Note: the PDK is modified. The flow below ran on IHP SG13G2 with a modified .lib file, in which the cells' delays, pin capacitances and power were randomly rescaled. The results are therefore not those of the original IHP SG13G2. The other PDK files (.lef, .gds, wire RC) are unchanged.

`src/rtl/rstreq_pkg.sv`:
```
// rtl/rstreq_pkg.sv - shared types and constants for the reset request generator
//
// Purpose: FSM state encoding and rst_cause code values used by
//          reset_request_gen and its testbench.
// Ports:   none (package)
package rstreq_pkg;

  typedef enum logic [1:0] {
    IDLE   = 2'd0,
    ASSERT = 2'd1,
    HOLD   = 2'd2
  } state_t;

  localparam logic [1:0] CAUSE_NONE = 2'b00;
  localparam logic [1:0] CAUSE_BTN  = 2'b01;
  localparam logic [1:0] CAUSE_WDT  = 2'b10;
  localparam logic [1:0] CAUSE_BOTH = 2'b11;

endpackage

```
`src/rtl/rstreq_debounce.sv`:
```
// rtl/rstreq_debounce.sv - button synchronizer and debounce counter
//
// Purpose: brings the raw asynchronous push-button into the clk domain and
//          accepts a new level only after DEBOUNCE_CYCLES consecutive
//          identical synchronized samples.
// Ports:
//   clk        in   board clock
//   resetn     in   asynchronous active-low power-on reset
//   btn_raw    in   raw bouncy button, active high
//   btn_level  out  debounced button level
//   btn_evt    out  single-cycle pulse on a btn_level 0->1 transition
module rstreq_debounce #(
  parameter int DEBOUNCE_CYCLES = 50000,
  parameter int CNT_W           = 26
) (
  input  logic clk,
  input  logic resetn,
  input  logic btn_raw,
  output logic btn_level,
  output logic btn_evt
);

  logic             sync1;
  logic             sync2;
  logic             level_q;
  logic [CNT_W-1:0] cnt;

  always_ff @(posedge clk or negedge resetn) begin
    if (!resetn) begin
      sync1     <= 1'b0;
      sync2     <= 1'b0;
      level_q   <= 1'b0;
      btn_level <= 1'b0;
      cnt       <= '0;
    end else begin
      sync1   <= btn_raw;
      sync2   <= sync1;
      level_q <= btn_level;
      // Any sample matching the current level restarts the run, so only an
      // unbroken run of DEBOUNCE_CYCLES differing samples flips the level.
      if (sync2 != btn_level) begin
        if (cnt == CNT_W'(DEBOUNCE_CYCLES - 1)) begin
          btn_level <= ~btn_level;
          cnt       <= '0;
        end else begin
          cnt <= cnt + 1'b1;
        end
      end else begin
        cnt <= '0;
      end
    end
  end

  // Edge detect against the previous level: the event is visible in the
  // cycle after btn_level rises, giving the FSM a one-cycle request latency.
  assign btn_evt = btn_level & ~level_q;

endmodule

```
`src/rtl/reset_request_gen.sv`:
```
// rtl/reset_request_gen.sv - board-level reset request pulse generator
//
// Purpose: turns a debounced button press or a software watchdog timeout
//          into a clean active-high rst_req pulse of PULSE_CYCLES cycles and
//          records a sticky cause code. Its own reset is power-on only.
// Configuration: define RSTREQ_WDT_EN to build the watchdog; otherwise
//          wdt_en/wdt_kick are ignored and rst_cause[1] is constant 0.
// Ports:
//   clk        in   board clock
//   resetn     in   asynchronous active-low power-on reset
//   btn_raw    in   raw bouncy button, active high
//   wdt_en     in   watchdog armed while high
//   wdt_kick   in   single-cycle pulse restarting the watchdog count
//   rst_req    out  active-high reset request
//   rst_cause  out  sticky cause: 00 none, 01 button, 10 watchdog, 11 both
//   btn_level  out  debounced button level
module reset_request_gen
  import rstreq_pkg::*;
#(
  parameter int DEBOUNCE_CYCLES = 50000,
  parameter int PULSE_CYCLES    = 16,
  parameter int WDT_CYCLES      = 2**24,
  parameter int CNT_W           = 26
) (
  input  logic       clk,
  input  logic       resetn,
  input  logic       btn_raw,
  input  logic       wdt_en,
  input  logic       wdt_kick,
  output logic       rst_req,
  output logic [1:0] rst_cause,
  output logic       btn_level
);

  state_t           state;
  state_t           state_nxt;
  logic [CNT_W-1:0] pulse_cnt;
  logic [CNT_W-1:0] pulse_cnt_nxt;
  logic [1:0]       cause_nxt;
  logic             rst_req_nxt;
  logic             btn_evt;
  logic             wdt_evt;

  rstreq_debounce #(
    .DEBOUNCE_CYCLES (DEBOUNCE_CYCLES),
    .CNT_W           (CNT_W)
  ) u_debounce (
    .clk       (clk),
    .resetn    (resetn),
    .btn_raw   (btn_raw),
    .btn_level (btn_level),
    .btn_evt   (btn_evt)
  );

`ifdef RSTREQ_WDT_EN
  logic [CNT_W-1:0] wdt_cnt;
  logic             wdt_terminal;

  assign wdt_terminal = (wdt_cnt == CNT_W'(WDT_CYCLES - 1));
  // A kick landing in the terminal cycle suppresses the timeout.
  assign wdt_evt = (state == IDLE) && wdt_en && !wdt_kick && wdt_terminal;

  always_ff @(posedge clk or negedge resetn) begin
    if (!resetn) begin
      wdt_cnt <= '0;
    end else if ((state != IDLE) || !wdt_en || wdt_kick || wdt_terminal) begin
      wdt_cnt <= '0;
    end else begin
      wdt_cnt <= wdt_cnt + 1'b1;
    end
  end
`else
  logic unused_wdt;

  assign wdt_evt    = 1'b0;
  assign unused_wdt = wdt_en ^ wdt_kick ^ (WDT_CYCLES > 1);
`endif

  always_ff @(posedge clk or negedge resetn) begin
    if (!resetn) begin
      state     <= IDLE;
      pulse_cnt <= '0;
      rst_cause <= CAUSE_NONE;
      rst_req   <= 1'b0;
    end else begin
      state     <= state_nxt;
      pulse_cnt <= pulse_cnt_nxt;
      rst_cause <= cause_nxt;
      rst_req   <= rst_req_nxt;
    end
  end

  // rst_req is its own flop (not a state decode) so the request line cannot
  // glitch while the state bits change.
  always_comb begin
    state_nxt     = state;
    pulse_cnt_nxt = pulse_cnt;
    cause_nxt     = rst_cause;
    rst_req_nxt   = 1'b0;
    case (state)
      IDLE: begin
        if (btn_evt || wdt_evt) begin
          state_nxt     = ASSERT;
          pulse_cnt_nxt = '0;
          cause_nxt     = {wdt_evt, btn_evt};
          rst_req_nxt   = 1'b1;
        end
      end
      ASSERT: begin
        if (pulse_cnt == CNT_W'(PULSE_CYCLES - 1)) begin
          state_nxt = HOLD;
        end else begin
          pulse_cnt_nxt = pulse_cnt + 1'b1;
          rst_req_nxt   = 1'b1;
        end
      end
      HOLD: begin
        // A button still held after the pulse must be released before
        // another request can be taken.
        if (!btn_level) begin
          state_nxt = IDLE;
        end
      end
      default: begin
        state_nxt = IDLE;
      end
    endcase
  end

endmodule

```
`config.mk`:
```
export PLATFORM = ihp-sg13g2
export DESIGN_NAME = reset_request_gen
export DESIGN_NICKNAME = d
export VERILOG_FILES = /design/src/rtl/rstreq_pkg.sv /design/src/rtl/rstreq_debounce.sv /design/src/rtl/reset_request_gen.sv
export SDC_FILE = /design/constraint.sdc
export NUM_CORES = 1
export LEC_CHECK = 0
export BUFFER_PORTS_ARGS = -buffer_cell sg13g2_buf_2
export CAP_MARGIN = 20
export CORE_MARGIN = 25
export CORE_UTILIZATION = 30
export CTS_CLUSTER_SIZE = 4
export DETAILED_ROUTE_END_ITERATION = 8
export LIB_FILES = /design/modified/sg13g2_stdcell_typ_1p20V_25C.lib
export PLACE_DENSITY = 0.57
export SLEW_MARGIN = 15
export SYNTH_ARGS = -nofsm -noshare
export SYNTH_HDL_FRONTEND = slang
export SYNTH_SLANG_ARGS = --single-unit
```
`constraint.sdc`:
```
create_clock -name clk -period 2.1 [get_ports clk]
set_clock_uncertainty 0.1 [all_clocks]
set_input_delay 0 -clock clk [delete_from_list [all_inputs] [get_ports clk]]
set_output_delay 0 -clock clk [all_outputs]
set_load 0.01 [all_outputs]
```
`ihp-sg13g2_excerpts/config.mk`:
```
# From ihp-sg13g2/config.mk (excerpt)
# A value set with ?= is a default, which the design's own settings replace.
export DONT_USE_CELLS += \
sg13g2_lgcp_1 \
sg13g2_sighold \
sg13g2_slgcp_1 \
sg13g2_dfrbp_2
export MIN_ROUTING_LAYER    ?= Metal2
export MAX_ROUTING_LAYER    ?= Metal5
```
`ihp-sg13g2_excerpts/tech.lef`:
```
# From ihp-sg13g2/lef/sg13g2_tech.lef (excerpt)
LAYER Metal1
  TYPE ROUTING ;
  DIRECTION HORIZONTAL ;
  PITCH 0.42 ;
  WIDTH 0.16 ;
END Metal1
LAYER Metal2
  TYPE ROUTING ;
  DIRECTION VERTICAL ;
  PITCH 0.48 ;
  WIDTH 0.20 ;
END Metal2
LAYER Metal3
  TYPE ROUTING ;
  DIRECTION HORIZONTAL ;
  PITCH 0.42 ;
  WIDTH 0.20 ;
END Metal3
LAYER Metal4
  TYPE ROUTING ;
  DIRECTION VERTICAL ;
  PITCH 0.48 ;
  WIDTH 0.20 ;
END Metal4
LAYER Metal5
  TYPE ROUTING ;
  DIRECTION HORIZONTAL ;
  PITCH 0.42 ;
  WIDTH 0.20 ;
END Metal5
# From ihp-sg13g2/lef/sg13g2_stdcell.lef (excerpt)
SITE CoreSite
  CLASS CORE ;
  SIZE 0.48 BY 3.78 ;
END CoreSite
```
`ihp-sg13g2_excerpts/setRC.tcl`:
```
# From ihp-sg13g2/setRC.tcl (excerpt)
# kohm/um and pF/um, for estimates until the routed wires are extracted.
set_layer_rc -layer Metal2 -resistance 2.53519E-03 -capacitance 1.69121E-04
set_layer_rc -layer Metal3 -resistance 1.54329E-03 -capacitance 1.82832E-04
set_layer_rc -layer Metal4 -resistance 6.31424E-04 -capacitance 1.66454E-04
set_layer_rc -layer Metal5 -resistance 6.84051E-04 -capacitance 8.57431E-05
set_wire_rc -signal -resistance 2.07259E-03 -capacitance 1.73072E-04
set_wire_rc -clock -resistance 2.48603E-03 -capacitance 1.44812E-04
```
`ihp-sg13g2_excerpts/modified/cells.lib`:
```
/* modified .lib: these are not the original PDK's values */
/* Excerpt of the modified library that the flow read. It holds, for a selection of cell families,
   the type with the most instances after synthesis of the first run. It also covers part of the
   worst setup path after synthesis of the first run. Delay tables are given for some arcs of that
   path, cut to the rows and columns near its slews and loads. The other tables are samples, cut to
   their first index points. Everything else is left out. */
/* /design/modified/sg13g2_stdcell_typ_1p20V_25C.lib (modified) */
library (sg13g2_stdcell_typ_1p20V_25C) {
  delay_model : table_lookup;
  capacitive_load_unit (1,pf);
  leakage_power_unit : "1pW";
  time_unit : "1ns";
  voltage_unit : "1V";
  nom_voltage : 1.2;
  power_lut_template (POWER_7x7ds1) {
    variable_1 : input_transition_time;
    variable_2 : total_output_net_capacitance;
  }
  lu_table_template (TIMING_DELAY_7x7ds1) {
    variable_1 : input_net_transition;
    variable_2 : total_output_net_capacitance;
  }
  power_lut_template (passive_POWER_7x1ds1) {
    variable_1 : input_transition_time;
  }
  cell (sg13g2_a21oi_1) {
    area : 9.072;
    cell_leakage_power : 61.8176;
    pin (Y) {
      direction : "output";
      function : "!((A1*A2)+B1)";
      timing () {
        related_pin : "A2";
        timing_sense : negative_unate;
        timing_type : combinational;
        cell_rise (TIMING_DELAY_7x7ds1) {
          index_1 ("0.0186, 0.0966, 0.174");
          index_2 ("0.001, 0.0234");
          values ( \
            "0.0351651, 0.119329", \
            "0.0531997, 0.140568", \
            "0.064087, 0.158385" \
          );
        }
      }
    }
    pin (A1) {
      direction : "input";
      capacitance : 0.00259197;
    }
    pin (A2) {
      direction : "input";
      capacitance : 0.00262256;
    }
    pin (B1) {
      direction : "input";
      capacitance : 0.00247533;
    }
  }
  cell (sg13g2_and4_1) {
    area : 14.5152;
    cell_leakage_power : 83.5499;
    pin (X) {
      direction : "output";
      function : "(A*B*C*D)";
      timing () {
        related_pin : "A";
        timing_sense : positive_unate;
        timing_type : combinational;
        cell_rise (TIMING_DELAY_7x7ds1) {
          index_1 ("0.0186, 0.0966");
          index_2 ("0.001, 0.0234, 0.039");
          values ( \
            "0.067132, 0.116023, 0.142909", \
            "0.0848774, 0.134174, 0.161011" \
          );
        }
      }
    }
    pin (A) {
      direction : "input";
      capacitance : 0.00282003;
    }
    pin (B) {
      direction : "input";
      capacitance : 0.00296999;
    }
    pin (C) {
      direction : "input";
      capacitance : 0.00296452;
    }
    pin (D) {
      direction : "input";
      capacitance : 0.00297399;
    }
  }
  cell (sg13g2_buf_1) {
    area : 7.2576;
    cell_leakage_power : 76.1187;
    pin (X) {
      direction : "output";
      function : "A";
      timing () {
        related_pin : "A";
        timing_sense : positive_unate;
        timing_type : combinational;
        cell_rise (TIMING_DELAY_7x7ds1) {
          index_1 ("0.0186, 0.0966");
          index_2 ("0.001, 0.0234, 0.039");
          values ( \
            "0.0362817, 0.08418, 0.11599", \
            "0.0605712, 0.108936, 0.140799" \
          );
        }
      }
    }
    pin (A) {
      direction : "input";
      capacitance : 0.0026708;
    }
  }
  cell (sg13g2_dfrbpq_1) {
    area : 48.9888;
    cell_leakage_power : 500.306;
    pin (Q) {
      direction : "output";
      function : "IQ";
      timing () {
        related_pin : "CLK";
        timing_sense : non_unate;
        timing_type : rising_edge;
        cell_rise (TIMING_DELAY_7x7ds1) {
          index_1 ("0.0186, 0.0966, 0.174");
          index_2 ("0.001, 0.0234");
          values ( \
            "0.135991, 0.192754", \
            "0.168678, 0.225941", \
            "0.19101, 0.248168" \
          );
        }
      }
    }
    pin (CLK) {
      direction : "input";
      capacitance : 0.00216035;
      internal_power () {
        rise_power (passive_POWER_7x1ds1) {
          index_1 ("0.0186, 0.0966");
          values ( \
            "0.0167911, 0.016204" \
          );
        }
      }
    }
    pin (D) {
      direction : "input";
      capacitance : 0.0011073;
    }
    pin (RESET_B) {
      direction : "input";
      capacitance : 0.00396759;
    }
    ff (IQ,IQN) {
      clear : "RESET_B'";
      clocked_on : "CLK";
      next_state : "D";
    }
  }
  cell (sg13g2_inv_1) {
    area : 5.4432;
    cell_leakage_power : 59.223;
    pin (Y) {
      direction : "output";
      function : "!(A)";
      timing () {
        related_pin : "A";
        timing_sense : negative_unate;
        timing_type : combinational;
        cell_rise (TIMING_DELAY_7x7ds1) {
          index_1 ("0.0186, 0.0966");
          index_2 ("0.001, 0.0234");
          values ( \
            "0.0137783, 0.0568809", \
            "0.0266884, 0.0853439" \
          );
        }
      }
    }
    pin (A) {
      direction : "input";
      capacitance : 0.00243733;
    }
  }
  cell (sg13g2_mux2_1) {
    area : 18.144;
    cell_leakage_power : 224.168;
    pin (X) {
      direction : "output";
      function : "(!S*A0)+(S*A1)";
      timing () {
        related_pin : "A0";
        timing_sense : positive_unate;
        timing_type : combinational;
        cell_rise (TIMING_DELAY_7x7ds1) {
          index_1 ("0.0186, 0.0966, 0.174");
          index_2 ("0.001, 0.0234, 0.039");
          values ( \
            "0.0777625, 0.147273, 0.190965", \
            "0.112718, 0.182556, 0.226343", \
            "0.136505, 0.207222, 0.25115" \
          );
        }
      }
    }
    pin (A0) {
      direction : "input";
      capacitance : 0.00241908;
    }
    pin (A1) {
      direction : "input";
      capacitance : 0.00250961;
    }
    pin (S) {
      direction : "input";
      capacitance : 0.00439377;
    }
  }
  cell (sg13g2_nand3_1) {
    area : 9.072;
    cell_leakage_power : 62.7731;
    pin (Y) {
      direction : "output";
      function : "!(A*B*C)";
    }
    pin (A) {
      direction : "input";
      capacitance : 0.0024478;
    }
    pin (B) {
      direction : "input";
      capacitance : 0.00255807;
    }
    pin (C) {
      direction : "input";
      capacitance : 0.00253229;
    }
  }
  cell (sg13g2_nand4_1) {
    area : 10.8864;
    pin (Y) {
      direction : "output";
      function : "!(A*B*C*D)";
      timing () {
        related_pin : "B";
        timing_sense : negative_unate;
        timing_type : combinational;
        cell_fall (TIMING_DELAY_7x7ds1) {
          index_1 ("0.0966, 0.174, 0.3294");
          index_2 ("0.001, 0.0234, 0.039");
          values ( \
            "0.086423, 0.25029, 0.359702", \
            "0.102827, 0.27732, 0.387535", \
            "0.12653, 0.326477, 0.441293" \
          );
        }
      }
      timing () {
        related_pin : "C";
        timing_sense : negative_unate;
        timing_type : combinational;
        cell_fall (TIMING_DELAY_7x7ds1) {
          index_1 ("0.0186, 0.0966");
          index_2 ("0.001, 0.0234");
          values ( \
            "0.0704788, 0.228831", \
            "0.0933076, 0.255521" \
          );
        }
      }
    }
    pin (A) {
      direction : "input";
      capacitance : 0.00244038;
    }
    pin (B) {
      direction : "input";
      capacitance : 0.00255879;
    }
    pin (C) {
      direction : "input";
      capacitance : 0.00257471;
    }
    pin (D) {
      direction : "input";
      capacitance : 0.00254944;
    }
  }
  cell (sg13g2_nor2_1) {
    area : 7.2576;
    cell_leakage_power : 45.6079;
    pin (Y) {
      direction : "output";
      function : "!(A+B)";
      internal_power () {
        related_pin : "B";
        rise_power (POWER_7x7ds1) {
          index_1 ("0.0186, 0.0966, 0.174");
          index_2 ("0.001, 0.0234, 0.039");
          values ( \
            "0.00283408, 0.00336417, 0.00336735", \
            "0.00272824, 0.0030428, 0.00308786", \
            "0.00292375, 0.00301473, 0.00303889" \
          );
        }
      }
    }
    pin (A) {
      direction : "input";
      capacitance : 0.00237173;
    }
    pin (B) {
      direction : "input";
      capacitance : 0.00227687;
    }
  }
  cell (sg13g2_nor3_2) {
    area : 16.3296;
    pin (Y) {
      direction : "output";
      function : "!(A+B+C)";
      timing () {
        related_pin : "B";
        timing_sense : negative_unate;
        timing_type : combinational;
        cell_rise (TIMING_DELAY_7x7ds1) {
          index_1 ("0.0966, 0.174, 0.3294");
          index_2 ("0.001, 0.0468");
          values ( \
            "0.0597932, 0.199987", \
            "0.0695493, 0.217532", \
            "0.0816174, 0.251033" \
          );
        }
      }
    }
    pin (A) {
      direction : "input";
      capacitance : 0.00449256;
    }
    pin (B) {
      direction : "input";
      capacitance : 0.0044864;
    }
    pin (C) {
      direction : "input";
      capacitance : 0.00434604;
    }
  }
  cell (sg13g2_o21ai_1) {
    area : 9.072;
    cell_leakage_power : 68.3856;
    pin (Y) {
      direction : "output";
      function : "!((A1+A2)*B1)";
      timing () {
        related_pin : "A1";
        timing_sense : negative_unate;
        timing_type : combinational;
        cell_rise (TIMING_DELAY_7x7ds1) {
          index_1 ("0.0186, 0.0966, 0.174");
          index_2 ("0.001, 0.0234, 0.039");
          values ( \
            "0.0581521, 0.194555, 0.287956", \
            "0.082953, 0.222748, 0.316395", \
            "0.0990791, 0.246876, 0.340865" \
          );
        }
      }
    }
    pin (A1) {
      direction : "input";
      capacitance : 0.00266352;
    }
    pin (A2) {
      direction : "input";
      capacitance : 0.00263907;
    }
    pin (B1) {
      direction : "input";
      capacitance : 0.00253561;
    }
  }
  cell (sg13g2_or3_1) {
    area : 12.7008;
    cell_leakage_power : 101.196;
    pin (X) {
      direction : "output";
      function : "(A+B+C)";
      timing () {
        related_pin : "B";
        timing_sense : positive_unate;
        timing_type : combinational;
        cell_fall (TIMING_DELAY_7x7ds1) {
          index_1 ("0.174, 0.3294");
          index_2 ("0.001, 0.0234, 0.039");
          values ( \
            "0.178941, 0.256546, 0.29543", \
            "0.211237, 0.292203, 0.331595" \
          );
        }
      }
    }
    pin (A) {
      direction : "input";
      capacitance : 0.00267206;
    }
    pin (B) {
      direction : "input";
      capacitance : 0.00260346;
    }
    pin (C) {
      direction : "input";
      capacitance : 0.00247517;
    }
  }
  cell (sg13g2_tielo) {
    area : 7.2576;
    cell_leakage_power : 32.9734;
    pin (L_LO) {
      direction : "output";
      function : "0";
    }
  }
  cell (sg13g2_xor2_1) {
    area : 14.5152;
    cell_leakage_power : 99.8012;
    pin (X) {
      direction : "output";
      function : "(A^B)";
      timing () {
        related_pin : "A";
        timing_sense : non_unate;
        timing_type : combinational;
        cell_rise (TIMING_DELAY_7x7ds1) {
          index_1 ("0.0186, 0.0966");
          index_2 ("0.001, 0.0234");
          values ( \
            "0.0428701, 0.139187", \
            "0.0637579, 0.16335" \
          );
        }
      }
      internal_power () {
        related_pin : "B";
        rise_power (POWER_7x7ds1) {
          index_1 ("0.0186, 0.0966");
          index_2 ("0.001, 0.0234");
          values ( \
            "0.0129877, 0.0122224", \
            "0.011714, 0.0116126" \
          );
        }
      }
    }
    pin (A) {
      direction : "input";
      capacitance : 0.00517074;
    }
    pin (B) {
      direction : "input";
      capacitance : 0.00462205;
    }
  }
}
```
The following results are with the modified .lib, not the original.
* The excerpt's cells in the synthesized netlist of the first run *
instances and area
  cell type         number  area of all instances (µm²)
  dfrbpq_1          60      2939.3
  nor2_1            42      304.8
  xor2_1            29      420.9
  nand3_1           19      172.4
  nand4_1           17      185.1
  o21ai_1           14      127.0
  a21oi_1           11      99.8
  buf_1             11      79.8
  or3_1             10      127.0
  and4_1            9       130.6
  inv_1             8       43.5
  mux2_1            5       90.7
  nor3_2            1       16.3
  tielo             1       7.3
  other types (11)  58      580.6
  all cells         295     5325.3

* Cell delays on the worst setup path before layout of the first run *
OpenSTA, ideal clock, no wires.

launch
  path type = register to register
  launch clock arrival = 0.0000 ns

arc by arc
  cell type  pins      edges         input slew (ns)  fanout  output load (pF)  arc delay (ns)  arrival at the output (ns)
  dfrbpq_1   CLK -> Q  rise -> rise  0.0000           5       0.0134            0.1597          0.1597
  nand4_1    C -> Y    rise -> fall  0.0565           4       0.0117            0.1578          0.3175
  nor3_2     B -> Y    fall -> rise  0.1473           10      0.0256            0.1443          0.4618
  nand4_1    B -> Y    rise -> fall  0.1348           6       0.0152            0.2016          0.6634
  or3_1      B -> X    fall -> fall  0.1828           1       0.0026            0.1863          0.8497
  a21oi_1    A2 -> Y   fall -> rise  0.0357           1       0.0011            0.0395          0.8892

end of the path
  data arrival time = 0.8892 ns
  data required time = 1.8971 ns
  setup slack = 1.0080 ns

The following results are with the modified .lib, not the original.
==> results.yml, run 1 <==
die:
  num_rows: 34
  ioPinCount: 9
  dieArea_sq_um: 33570
  core_area_sq_um: 17030
  die_y_um: 183.2
  die_width_um: 183.2
  tap_cells: 0
  initial_core_util: 0.3128
worst_setup_path:
  cp.arrival_ns: 1.32
  worst-path-max-fanout: 8
  worstSetupStartpointType: "flop"
  endpoint_kind: "flop"
  worst_ep_required_time_ns: 2.15
  crit_type: "flop to flop"
pwr:
  power_switching_share: 0.1029
  intPower_mw: 2.980
  p_leak_nw: 424.9
  combPwrFrac: 0.010
  peakVddDrop_mv: 6.305
  seq_power_share: 0.713
  p_switching_mw: 0.3420
  power_density_nw_per_um2: 562.6
  p_clk_frac: 0.278
sta:
  setup_ws_ns: 0.8270
  rsz0062_at_grt: "no"
  maxSlewHeadroom: 0.8988
  fin_crit_ns: 1.273
  drv_fanout: 1
  drv_slew: 0
  fin_setup_tns_ns: 0
  fmax_mhz: 785.6
  min_period_over_period: 0.6062
  tightest_slew_ns: 0.2538
  final_hold_viol_count: 0
  setup_violations: 0
synth:
  synth-xor-area-share: 0.09540
  syn_area_sq_um: 5325
  synth.area.mux_share: 0.01704
  synth_comb_area_leader: "simple AND/OR/NAND/NOR gates"
  synth_area_leader_cell: "dfrbpq_1"
  synth_area_leaders: "dfrbpq_1 55%, xor2_1 7.9%, nor2_1 5.7%"
  synth_compound_area_frac: 0.04736
  synthCells: 295
  synth_flop_cell: "dfrbpq_1"
  synth_common_cells: "60 x dfrbpq_1, 42 x nor2_1, 29 x xor2_1"
  synth_fp_nets: 300
  yosysWarningCount: 1
  ys_seq_area_frac: 0.5520
  yosysUniqueCellTypes: 25
  syn_avg_cell_area_sq_um: 18.05
  synth_seq_cells: 60
  synth.top_cell.area_share: 0.5520
  yosys.area_share.simple: 0.2637
  synth.most_common_cell: "dfrbpq_1"
outcome:
  violations: "fanout limit"
  status: "complete, but fails checks"
detailed_routing:
  drc: 0
  vias: 2107
  via_per_inst: 6.308
  first_pass_iters: 5
  routed_wl_um: 7705
  wl_per_cell_um: 23.07
  ant_nets: 0
  drt_iter0_drc: 101
cts:
  clock_latency_ns: 0.25
  path_clk_slew_ns: 0.02
  cts_root_buf: "buf_4"
  cts_tree: "done"
  cts_buffer_depth: 2
  cts_buffers: 17
  post_cts_resized: 0
  htree_levels: 4
  cts.sinks: 60
placement:
  pre_cts_slack_ns: 0.8413
  dpl.hpwl_um: 5406
  port_buffers: 5
  gp_congestion: 0.4605
layout:
  nFillCells: 1092
  antenna_cells: 0
  drive_above_1_share: 0.07186
  utilization: 0.3469
  syn2layout_area_growth_pct: 10.90
  fin_nets: 337
global_routing:
  gr-total-overflow: 0
  grt_pass1_wl_um: 13170
  grt_max_degree: 17
  grt_pass1_vias: 2243
  grt_usage: 0.03409
  antenna_found_initial: 0
min_path:
  hp-class: "flop to flop"
run:
  maxCapViolCount: 0
==> through the flow <==
stage / cells / hold WS [ns] / total power, mW / cell area [sq um]
final: 334 / 0.06380 / 3.323 / 5906
after global routing: 334 / 0.06583 / 3.397 / 5906
after CTS: 334 / 0.06595 / 3.342 / 5906
after detailed placement: 310 / -0.02847 / 2.412 / 5443
after global placement: 310 / -0.02866 / 2.412 / 5443
after floorplan: 295 / -0.07196 / 2.393 / 5325
==> critical path, cell delays in order (launching register included) <==
cell,delay [ns]
dfrbpq_1,0.18
nor4_1,0.13
nand4_1,0.14
o21ai_1,0.22
buf_1,0.16
mux2_1,0.18
a21o_1,0.07
==> worst paths after layout <==
kind,cells past startpoint,startpoint,slack [ns],endpoint
min,0,u_debounce.sync1,0.06,u_debounce.sync2
max,6,pulse_cnt[20],0.83,pulse_cnt[22]
min in group asynchronous,2,resetn,0.09,u_debounce.cnt[9]
min reg2reg,0,u_debounce.sync1,0.06,u_debounce.sync2
max in group asynchronous,6,resetn,1.25,pulse_cnt[19]
max reg2reg,6,pulse_cnt[20],0.83,pulse_cnt[22]
==> sequential cells by signal, indices dropped and copies added (netlist names) <==
signal and flops:
u_debounce.level_q 1, rst_cause 1, u_debounce.sync1 1, u_debounce.cnt 26, u_debounce.btn_level 1, state 2
u_debounce.sync2 1, pulse_cnt 26, rst_req 1
==> placed cells by master, fill, tap and decap left out, types with 3 or more instances in the layout <==
| cell | instances |
|---|---|
| dfrbpq_1 | 60 |
| nor2_1 | 42 |
| xor2_1 | 29 |
| buf_1 | 21 |
| nand3_1 | 19 |
| nand4_1 | 17 |
| nand2_1 | 16 |
| buf_8 | 16 |
| o21ai_1 | 14 |
| inv_1 | 12 |
| a21oi_1 | 11 |
| or3_1 | 10 |
| and4_1 | 9 |
| nor4_1 | 9 |
| and2_1 | 8 |
| xnor2_1 | 6 |
| nor3_1 | 6 |
| and3_1 | 5 |
| mux2_1 | 5 |
| buf_2 | 5 |
| nand2b_1 | 3 |
| dlygate4sd3_1 | 3 |
==> final cells by class <==
cell class                      instances  area (sq um)  share of cell area
Clock inverter                          4         21.77            0.003687
Tie cell                                1         7.258            0.001229
Clock buffer                           17         391.9             0.06636
Timing Repair Buffer                   29         246.8             0.04178
Inverter                                8         43.55            0.007373
Sequential cell                        60          2939              0.4977
Multi-Input combinational cell        215          2255              0.3819
==> metal layers <==
| layer | routed length, um | up-vias | GRT usage |
|---|---|---|---|
| Metal5 | 0 | - | 0 |
| Metal4 | 37 | 0 | 0 |
| Metal3 | 3577 | 4 | 0.05910 |
| Metal2 | 4090 | 946 | 0.07929 |
| Metal1 | - | 1157 | - |
==> power groups by stage <==
stage,Sequential [mW],Clock [mW],Combinational (mW)
after floorplan,2.38,0,0.00932
after global placement,2.38,0,0.0283
after detailed placement,2.38,0,0.0289
after CTS,2.37,0.942,0.0325
after global routing,2.37,0.994,0.0361
final,2.37,0.923,0.0317
==> cell families after synthesis <==
logic type | count (synthesis)
buffers and inverters | 19
and+or+nand+nor | 148
xor gates and xnor gates | 35
AOI/OAI and AO/OA | 27
other | 1
muxes | 5
DFF | 60
==> repair_timing <==
| action | in CTS | in global routing |
|---|---|---|
| hold buffers | 3 | 0 |
| endpoints found under the hold margin | 22 | 0 |
| setup buffers | 0 | 0 |
Power figures use the tool's default switching activity.
==> run 2, diff against run 1 <==
--- a/config.mk
+++ b/config.mk
@@ -5,6 +5,7 @@
 export SDC_FILE = /design/constraint.sdc
 export NUM_CORES = 1
 export LEC_CHECK = 0
+export ABC_AREA = 1
 export BUFFER_PORTS_ARGS = -buffer_cell sg13g2_buf_2
 export CAP_MARGIN = 20
 export CORE_MARGIN = 25
==> constraint.sdc (replaced) <==
create_clock -name clk -period 1.2 [get_ports clk]
set_clock_uncertainty 0.1 [all_clocks]
set_input_delay 0 -clock clk [delete_from_list [all_inputs] [get_ports clk]]
set_output_delay 0 -clock clk [all_outputs]
set_load 0.01 [all_outputs]
The following results are with the modified .lib, not the original.
==> run 2 against run 1 <==
The run ends with fanout limit, setup timing unresolved. Clock power rose by 72%. Sequential cell count did not move. Global-route usage rose by 0.18 points. Core utilization rose by 2.0 points. Critical path type unchanged. Largest power group unchanged.
==> results.yml, run 2 <==
layout:
  fin_nets: 452
  utilization: 0.3664
  layout_common_cells: "81 x inv_1, 74 x nor2_1, 59 x buf_1, 59 x dfrbpq_1, 39 x nor3_1"
  syn2layout_area_growth_pct: 19.79
  antenna_cells: 0
  layout_commonest_cell: "inv_1"
  multi_input_area_sq_um: 2154
  seq_area_sq_um: 2941
  reg_top3: "pulse_cnt (26), u_debounce.cnt (26), state (2)"
  nFillCells: 1151
  drive_above_1_share: 0.1626
  design_area_sq_um: 6492
die:
  tap_cells: 0
  initial_core_util: 0.3059
  die_width_um: 184.4
  num_rows: 35
  ioPinCount: 9
  core_area_sq_um: 17720
  dieArea_sq_um: 34010
  die_y_um: 184.4
sta:
  maxSlewHeadroom: 0.9369
  hold-worst-slack_ns: 0.08224
  setup_ws_ns: -0.09267
  fin_setup_tns_ns: -0.5347
  fmax_mhz: 773.6
  tightest_slew_ns: 0.1581
  drv_fanout: 1
  fin_crit_ns: 1.293
  drv_slew: 0
  rsz0062_at_grt: "yes"
  setup_violations: 13
  min_period_over_period: 1.077
  final_hold_viol_count: 0
global_routing:
  grt_pass1_vias: 2582
  antenna_found_initial: 0
  gr-total-overflow: 0
  grt_pass1_wl_um: 14180
  grt_usage: 0.03586
  grt_max_degree: 17
worst_setup_path:
  worstSetupStartpointType: "flop"
  crit_end: "u_debounce.cnt[25]"
  r2r_slack_ns: -0.09
  crit_type: "flop to flop"
  cp.arrival_ns: 1.34
  startpoint: "u_debounce.cnt[0]"
  ff2ff_path_depth: 14
  endpoint_kind: "flop"
  r2r-start: "u_debounce.cnt[0]"
  r2r_end: "u_debounce.cnt[25]"
  worst-path-max-fanout: 4
  worst_ep_required_time_ns: 1.25
synth:
  synth_flop_cell: "dfrbpq_1"
  yosysUniqueCellTypes: 24
  syn_area_sq_um: 5420
  yosysWarningCount: 1
  synth.top_cell.area_share: 0.5424
  syn_avg_cell_area_sq_um: 14.93
  synth_fp_nets: 368
  synth_area_leaders: "dfrbpq_1 54%, nor2_1 10%, inv_1 7.8%"
  synthCells: 363
  synth_common_cells: "78 x inv_1, 78 x nor2_1, 60 x dfrbpq_1"
  synth_area_leader_cell: "dfrbpq_1"
  ys_seq_area_frac: 0.5424
  synth_seq_cells: 60
detailed_routing:
  wl_per_cell_um: 18.26
  ant_nets: 0
  vias: 2485
  routed_wl_um: 8200
  via_per_inst: 5.535
  drc: 0
  first_pass_iters: 4
  drt_iter0_drc: 77
placement:
  dpl.hpwl_um: 6066
  port_buffers: 5
  post_dp_cell_area_sq_um: 5741
  gp_congestion: 0.4555
outcome:
  status: "complete, but fails checks"
  violations: "fanout limit, setup timing"
pwr:
  intPower_mw: 5.212
  power_switching_share: 0.09869
  peakVddDrop_mv: 10.97
  power_density_nw_per_um2: 890.8
  total_power_mw: 5.783
  p_switching_mw: 0.5707
  combPwrFrac: 0.010
  p_leak_nw: 429.3
  seq_power_share: 0.716
  p_clk_frac: 0.275
cts:
  cts_buffers: 17
  cts_tree: "done"
  cts.sinks: 60
  cts_buffer_depth: 2
  clock_latency_ns: 0.25
  path_clk_slew_ns: 0.02
  cts_root_buf: "buf_4"
  htree_levels: 4
run:
  maxCapViolCount: 0
min_path:
  hp-class: "input port to asynchronous set/reset pin"
-- run 2: cell type report --
class,count,share of cell area
repair buffers,70,0.08468
flip-flops and latches,60,0.4530
inverters,78,0.06568
clock buffers,17,0.06037
tie cells,1,0.001118
clock inverters,4,0.003354
multi-input cells,219,0.3317
-- run 2: layer usage --
metal   routed length, um  GRT usage  up-vias
Metal5                  5          0        -
Metal2               4645    0.09131     1077
Metal1                  -          -     1375
Metal4                138          0        2
Metal3               3411    0.05606       31
-- run 2: worst min-delay path by stage --
stage	slack, ns	depth (start not counted)	to	from
floorplan	-0.07	0	u_debounce.sync1	btn_raw
global placement	-0.03	1	u_debounce.sync1	btn_raw
detailed placement	-0.03	1	u_debounce.sync1	btn_raw
CTS	0.08	2	u_debounce.sync1	resetn
global route	0.07	2	u_debounce.sync1	resetn
finish	0.08	2	u_debounce.sync1	resetn
-- run 2: cell families after synthesis --
| kind of cell | after synthesis | synth area share |
|---|---|---|
| xor gates and xnor gates | 1 | 0.002678 |
| other | 1 | 0.001339 |
| and+or+nand+nor | 197 | 0.3294 |
| AOI/OAI and AO/OA | 21 | 0.03780 |
| buffers and inverters | 83 | 0.08638 |
| DFF | 60 | 0.5424 |
-- run 2: stage by stage --
stage / cells / setup slack [ns]
finish: 449 / -0.09267
global route: 449 / -0.1800
CTS: 446 / -0.07521
detailed placement: 407 / -0.1121
global placement: 407 / -0.1081
floorplan: 363 / -0.01470
-- run 2: what timing repair did --
item / in CTS / in global routing
resized for setup: 14 / 14
setup buffers: 15 / 6
pin swaps: 6 / 10
endpoints found under the hold margin: 29 / 0
hold buffers: 3 / 0
endpoints found under the setup margin: 12 / 17
-- run 2: worst max-delay path, cell delays in order (launching register included) --
cell and delay (ns):
dfrbpq_2 0.16, nand2_2 0.05, nor4_2 0.10, nand2_2 0.08, buf_1 0.06, nor4_2 0.07, nand2_2 0.06, nor4_2 0.07
nand2_2 0.07, nor4_2 0.08, nand2_2 0.06, nor4_2 0.11, a21oi_1 0.06, nor2_1 0.04, nor2b_1 0.02
-- run 2: power groups by stage --
stage	Clock, mW	Combinational, mW	Sequential, mW
after floorplan	0	0.0157	4.17
after global placement	0	0.0491	4.17
after CTS	1.62	0.0567	4.14
after global routing	1.70	0.0639	4.14
final	1.59	0.0550	4.14
after detailed placement	0	0.0502	4.17
==> run 3, diff against run 2 <==
--- a/config.mk
+++ b/config.mk
@@ -14,6 +14,7 @@
 export DETAILED_ROUTE_END_ITERATION = 8
 export LIB_FILES = /design/modified/sg13g2_stdcell_typ_1p20V_25C.lib
 export PLACE_DENSITY = 0.57
+export RECOVER_POWER = 50
 export SLEW_MARGIN = 15
 export SYNTH_ARGS = -nofsm -noshare
 export SYNTH_HDL_FRONTEND = slang
The following results are with the modified .lib, not the original.
==> run 3 against run 2 <==
Via count decreased by 0.28%. Clock-buffer cell count unchanged. Sequential power about the same. The flow still finishes with violations (fanout limit, setup timing). Final area about the same. Clock power about the same. Largest cell class unchanged.
==> results.yml, run 3 (same netlist as run 2, synthesis figures left out) <==
outcome:
  status: "complete, but fails checks"
  violations: "fanout limit, setup timing"
global_routing:
  gr-total-overflow: 0
  grt_usage: 0.03586
  antenna_found_initial: 0
  grt_pass1_wl_um: 14180
  grt_pass1_vias: 2582
  grt_max_degree: 17
die:
  die_y_um: 184.4
  tap_cells: 0
  ioPinCount: 9
  num_rows: 35
  dieArea_sq_um: 34010
  core_area_sq_um: 17720
  die_width_um: 184.4
  initial_core_util: 0.3059
worst_setup_path:
  endpoint_kind: "flop"
  crit_type: "flop to flop"
  worst-path-max-fanout: 4
  cp_slowest_cell: "dfrbpq_2"
  path_delay_family: "simple AND/OR/NAND/NOR gates"
  cp.arrival_ns: 1.34
  path_buf_inv: 1
  worstSetupStartpointType: "flop"
  slowest_delay_ns: 0.16
  crit_chain: "nand2_2, nor4_2, nand2_2, buf_1, nor4_2, nand2_2, nor4_2, nand2_2, nor4_2, nand2_2, nor4_2, a21oi_1, nor2_1, nor2b_1"
  r2r_slack_ns: -0.09
  worst_ep_required_time_ns: 1.25
layout:
  antenna_cells: 0
  drive_above_1_share: 0.1559
  layout_commonest_cell: "inv_1"
  syn2layout_area_growth_pct: 19.69
  layout_common_cells: "81 x inv_1, 74 x nor2_1, 62 x buf_1, 59 x dfrbpq_1, 39 x nor3_1"
  reg_top3: "pulse_cnt (26), u_debounce.cnt (26), state (2)"
  nFillCells: 1151
  fin_nets: 452
pwr:
  combPwrFrac: 0.009
  p_switching_mw: 0.5707
  intPower_mw: 5.211
  seq_power_share: 0.716
  total_power_mw: 5.782
  peakVddDrop_mv: 10.98
  power_density_nw_per_um2: 891.5
  power_switching_share: 0.09870
  p_leak_nw: 429.3
  p_clk_frac: 0.275
cts:
  cts_root_buf: "buf_4"
  cts.sinks: 60
  cts_buffers: 17
  htree_levels: 4
  cts_buffer_depth: 2
  cts_tree: "done"
  clock_latency_ns: 0.25
  path_clk_slew_ns: 0.02
placement:
  port_buffers: 5
  gp_congestion: 0.4555
  dpl.hpwl_um: 6066
detailed_routing:
  first_pass_iters: 4
  via_per_inst: 5.519
  vias: 2478
  routed_wl_um: 8191
  drt_iter0_drc: 64
  ant_nets: 0
  wl_per_cell_um: 18.24
  drc: 0
run:
  maxCapViolCount: 0
sta:
  final_hold_viol_count: 0
  fmax_mhz: 774.2
  min_period_over_period: 1.076
  fin_crit_ns: 1.292
  tightest_slew_ns: 0.1581
  rsz0062_at_grt: "yes"
  maxSlewHeadroom: 0.9369
  setup_violations: 13
  setup_ws_ns: -0.09171
  drv_fanout: 1
  hold-worst-slack_ns: 0.08221
  drv_slew: 0
min_path:
  hp-class: "flop to flop"
-- run 3: changes by cell type in the layout (fill, tap and decap cells not counted) --
| cell | before | now |
|---|---|---|
| buf_1 | 59 | 62 |
| buf_2 | 8 | 5 |
-- run 3: layout make-up --
cell class,instances,area (sq um),share of cell area
Timing Repair Buffer,70,544.3,0.08392
Multi-Input combinational cell,219,2154,0.3320
Tie cell,1,7.258,0.001119
Clock buffer,17,391.9,0.06042
Clock inverter,4,21.77,0.003357
Inverter,78,426.4,0.06573
Sequential cell,60,2941,0.4534
-- run 3: routing by layer --
| metal | track usage | up-vias | wire length [um] |
|---|---|---|---|
| Metal5 | 0 | - | 5 |
| Metal4 | 0 | 2 | 126 |
| Metal3 | 0.05606 | 27 | 3410 |
| Metal2 | 0.09131 | 1074 | 4649 |
| Metal1 | - | 1375 | - |
-- run 3: metrics by stage --
step | cells | worst slack, ns | instance area (sq um) | TNS [ns] | util
final | 449 | -0.09171 | 6486 | -0.5315 | 0.3661
after floorplan | 363 | -0.01470 | 5420 | -0.01908 | -
after detailed placement | 407 | -0.1121 | 5741 | -0.6701 | 0.3240
after global routing | 449 | -0.1800 | 6486 | -1.760 | 0.3661
after CTS | 446 | -0.07521 | 6403 | -0.4246 | 0.3614
after global placement | 407 | -0.1081 | 5741 | -0.5152 | 0.3240
-- run 3: path summary, 6_finish.rpt --
check | from | endpoint | depth (start not counted)
max reg2reg | u_debounce.cnt[0] | u_debounce.cnt[25] | 14
max | u_debounce.cnt[0] | u_debounce.cnt[25] | 14
max in group asynchronous | resetn | u_debounce.cnt[5] | 4
min reg2reg | u_debounce.sync1 | u_debounce.sync2 | 0
min in group asynchronous | resetn | u_debounce.sync1 | 2
min | u_debounce.sync1 | u_debounce.sync2 | 0
-- run 3: worst reg2reg max path, stage by stage (launching register included) --
cell and delay, ns:
dfrbpq_2 0.16, nand2_2 0.05, nor4_2 0.10, nand2_2 0.08, buf_1 0.06, nor4_2 0.08
nand2_2 0.06, nor4_2 0.07, nand2_2 0.07, nor4_2 0.08, nand2_2 0.06, nor4_2 0.11
a21oi_1 0.06, nor2_1 0.04, nor2b_1 0.02
-- run 3: power groups by stage --
stage,registers [mW],logic (mW),clock network [mW]
after floorplan,4.17,0.0157,0
after global placement,4.17,0.0491,0
after detailed placement,4.17,0.0502,0
after CTS,4.14,0.0567,1.62
after global routing,4.14,0.0635,1.70
final,4.14,0.0544,1.59
-- run 3: timing repair --
item                                    CTS  global route
resized for setup                        14            14
endpoints found under the setup margin   12            17
endpoints found under the hold margin    29             0
setup buffers                            15             6
hold buffers                              3             0
gates cloned                              0             0
pin swaps                                 6            10
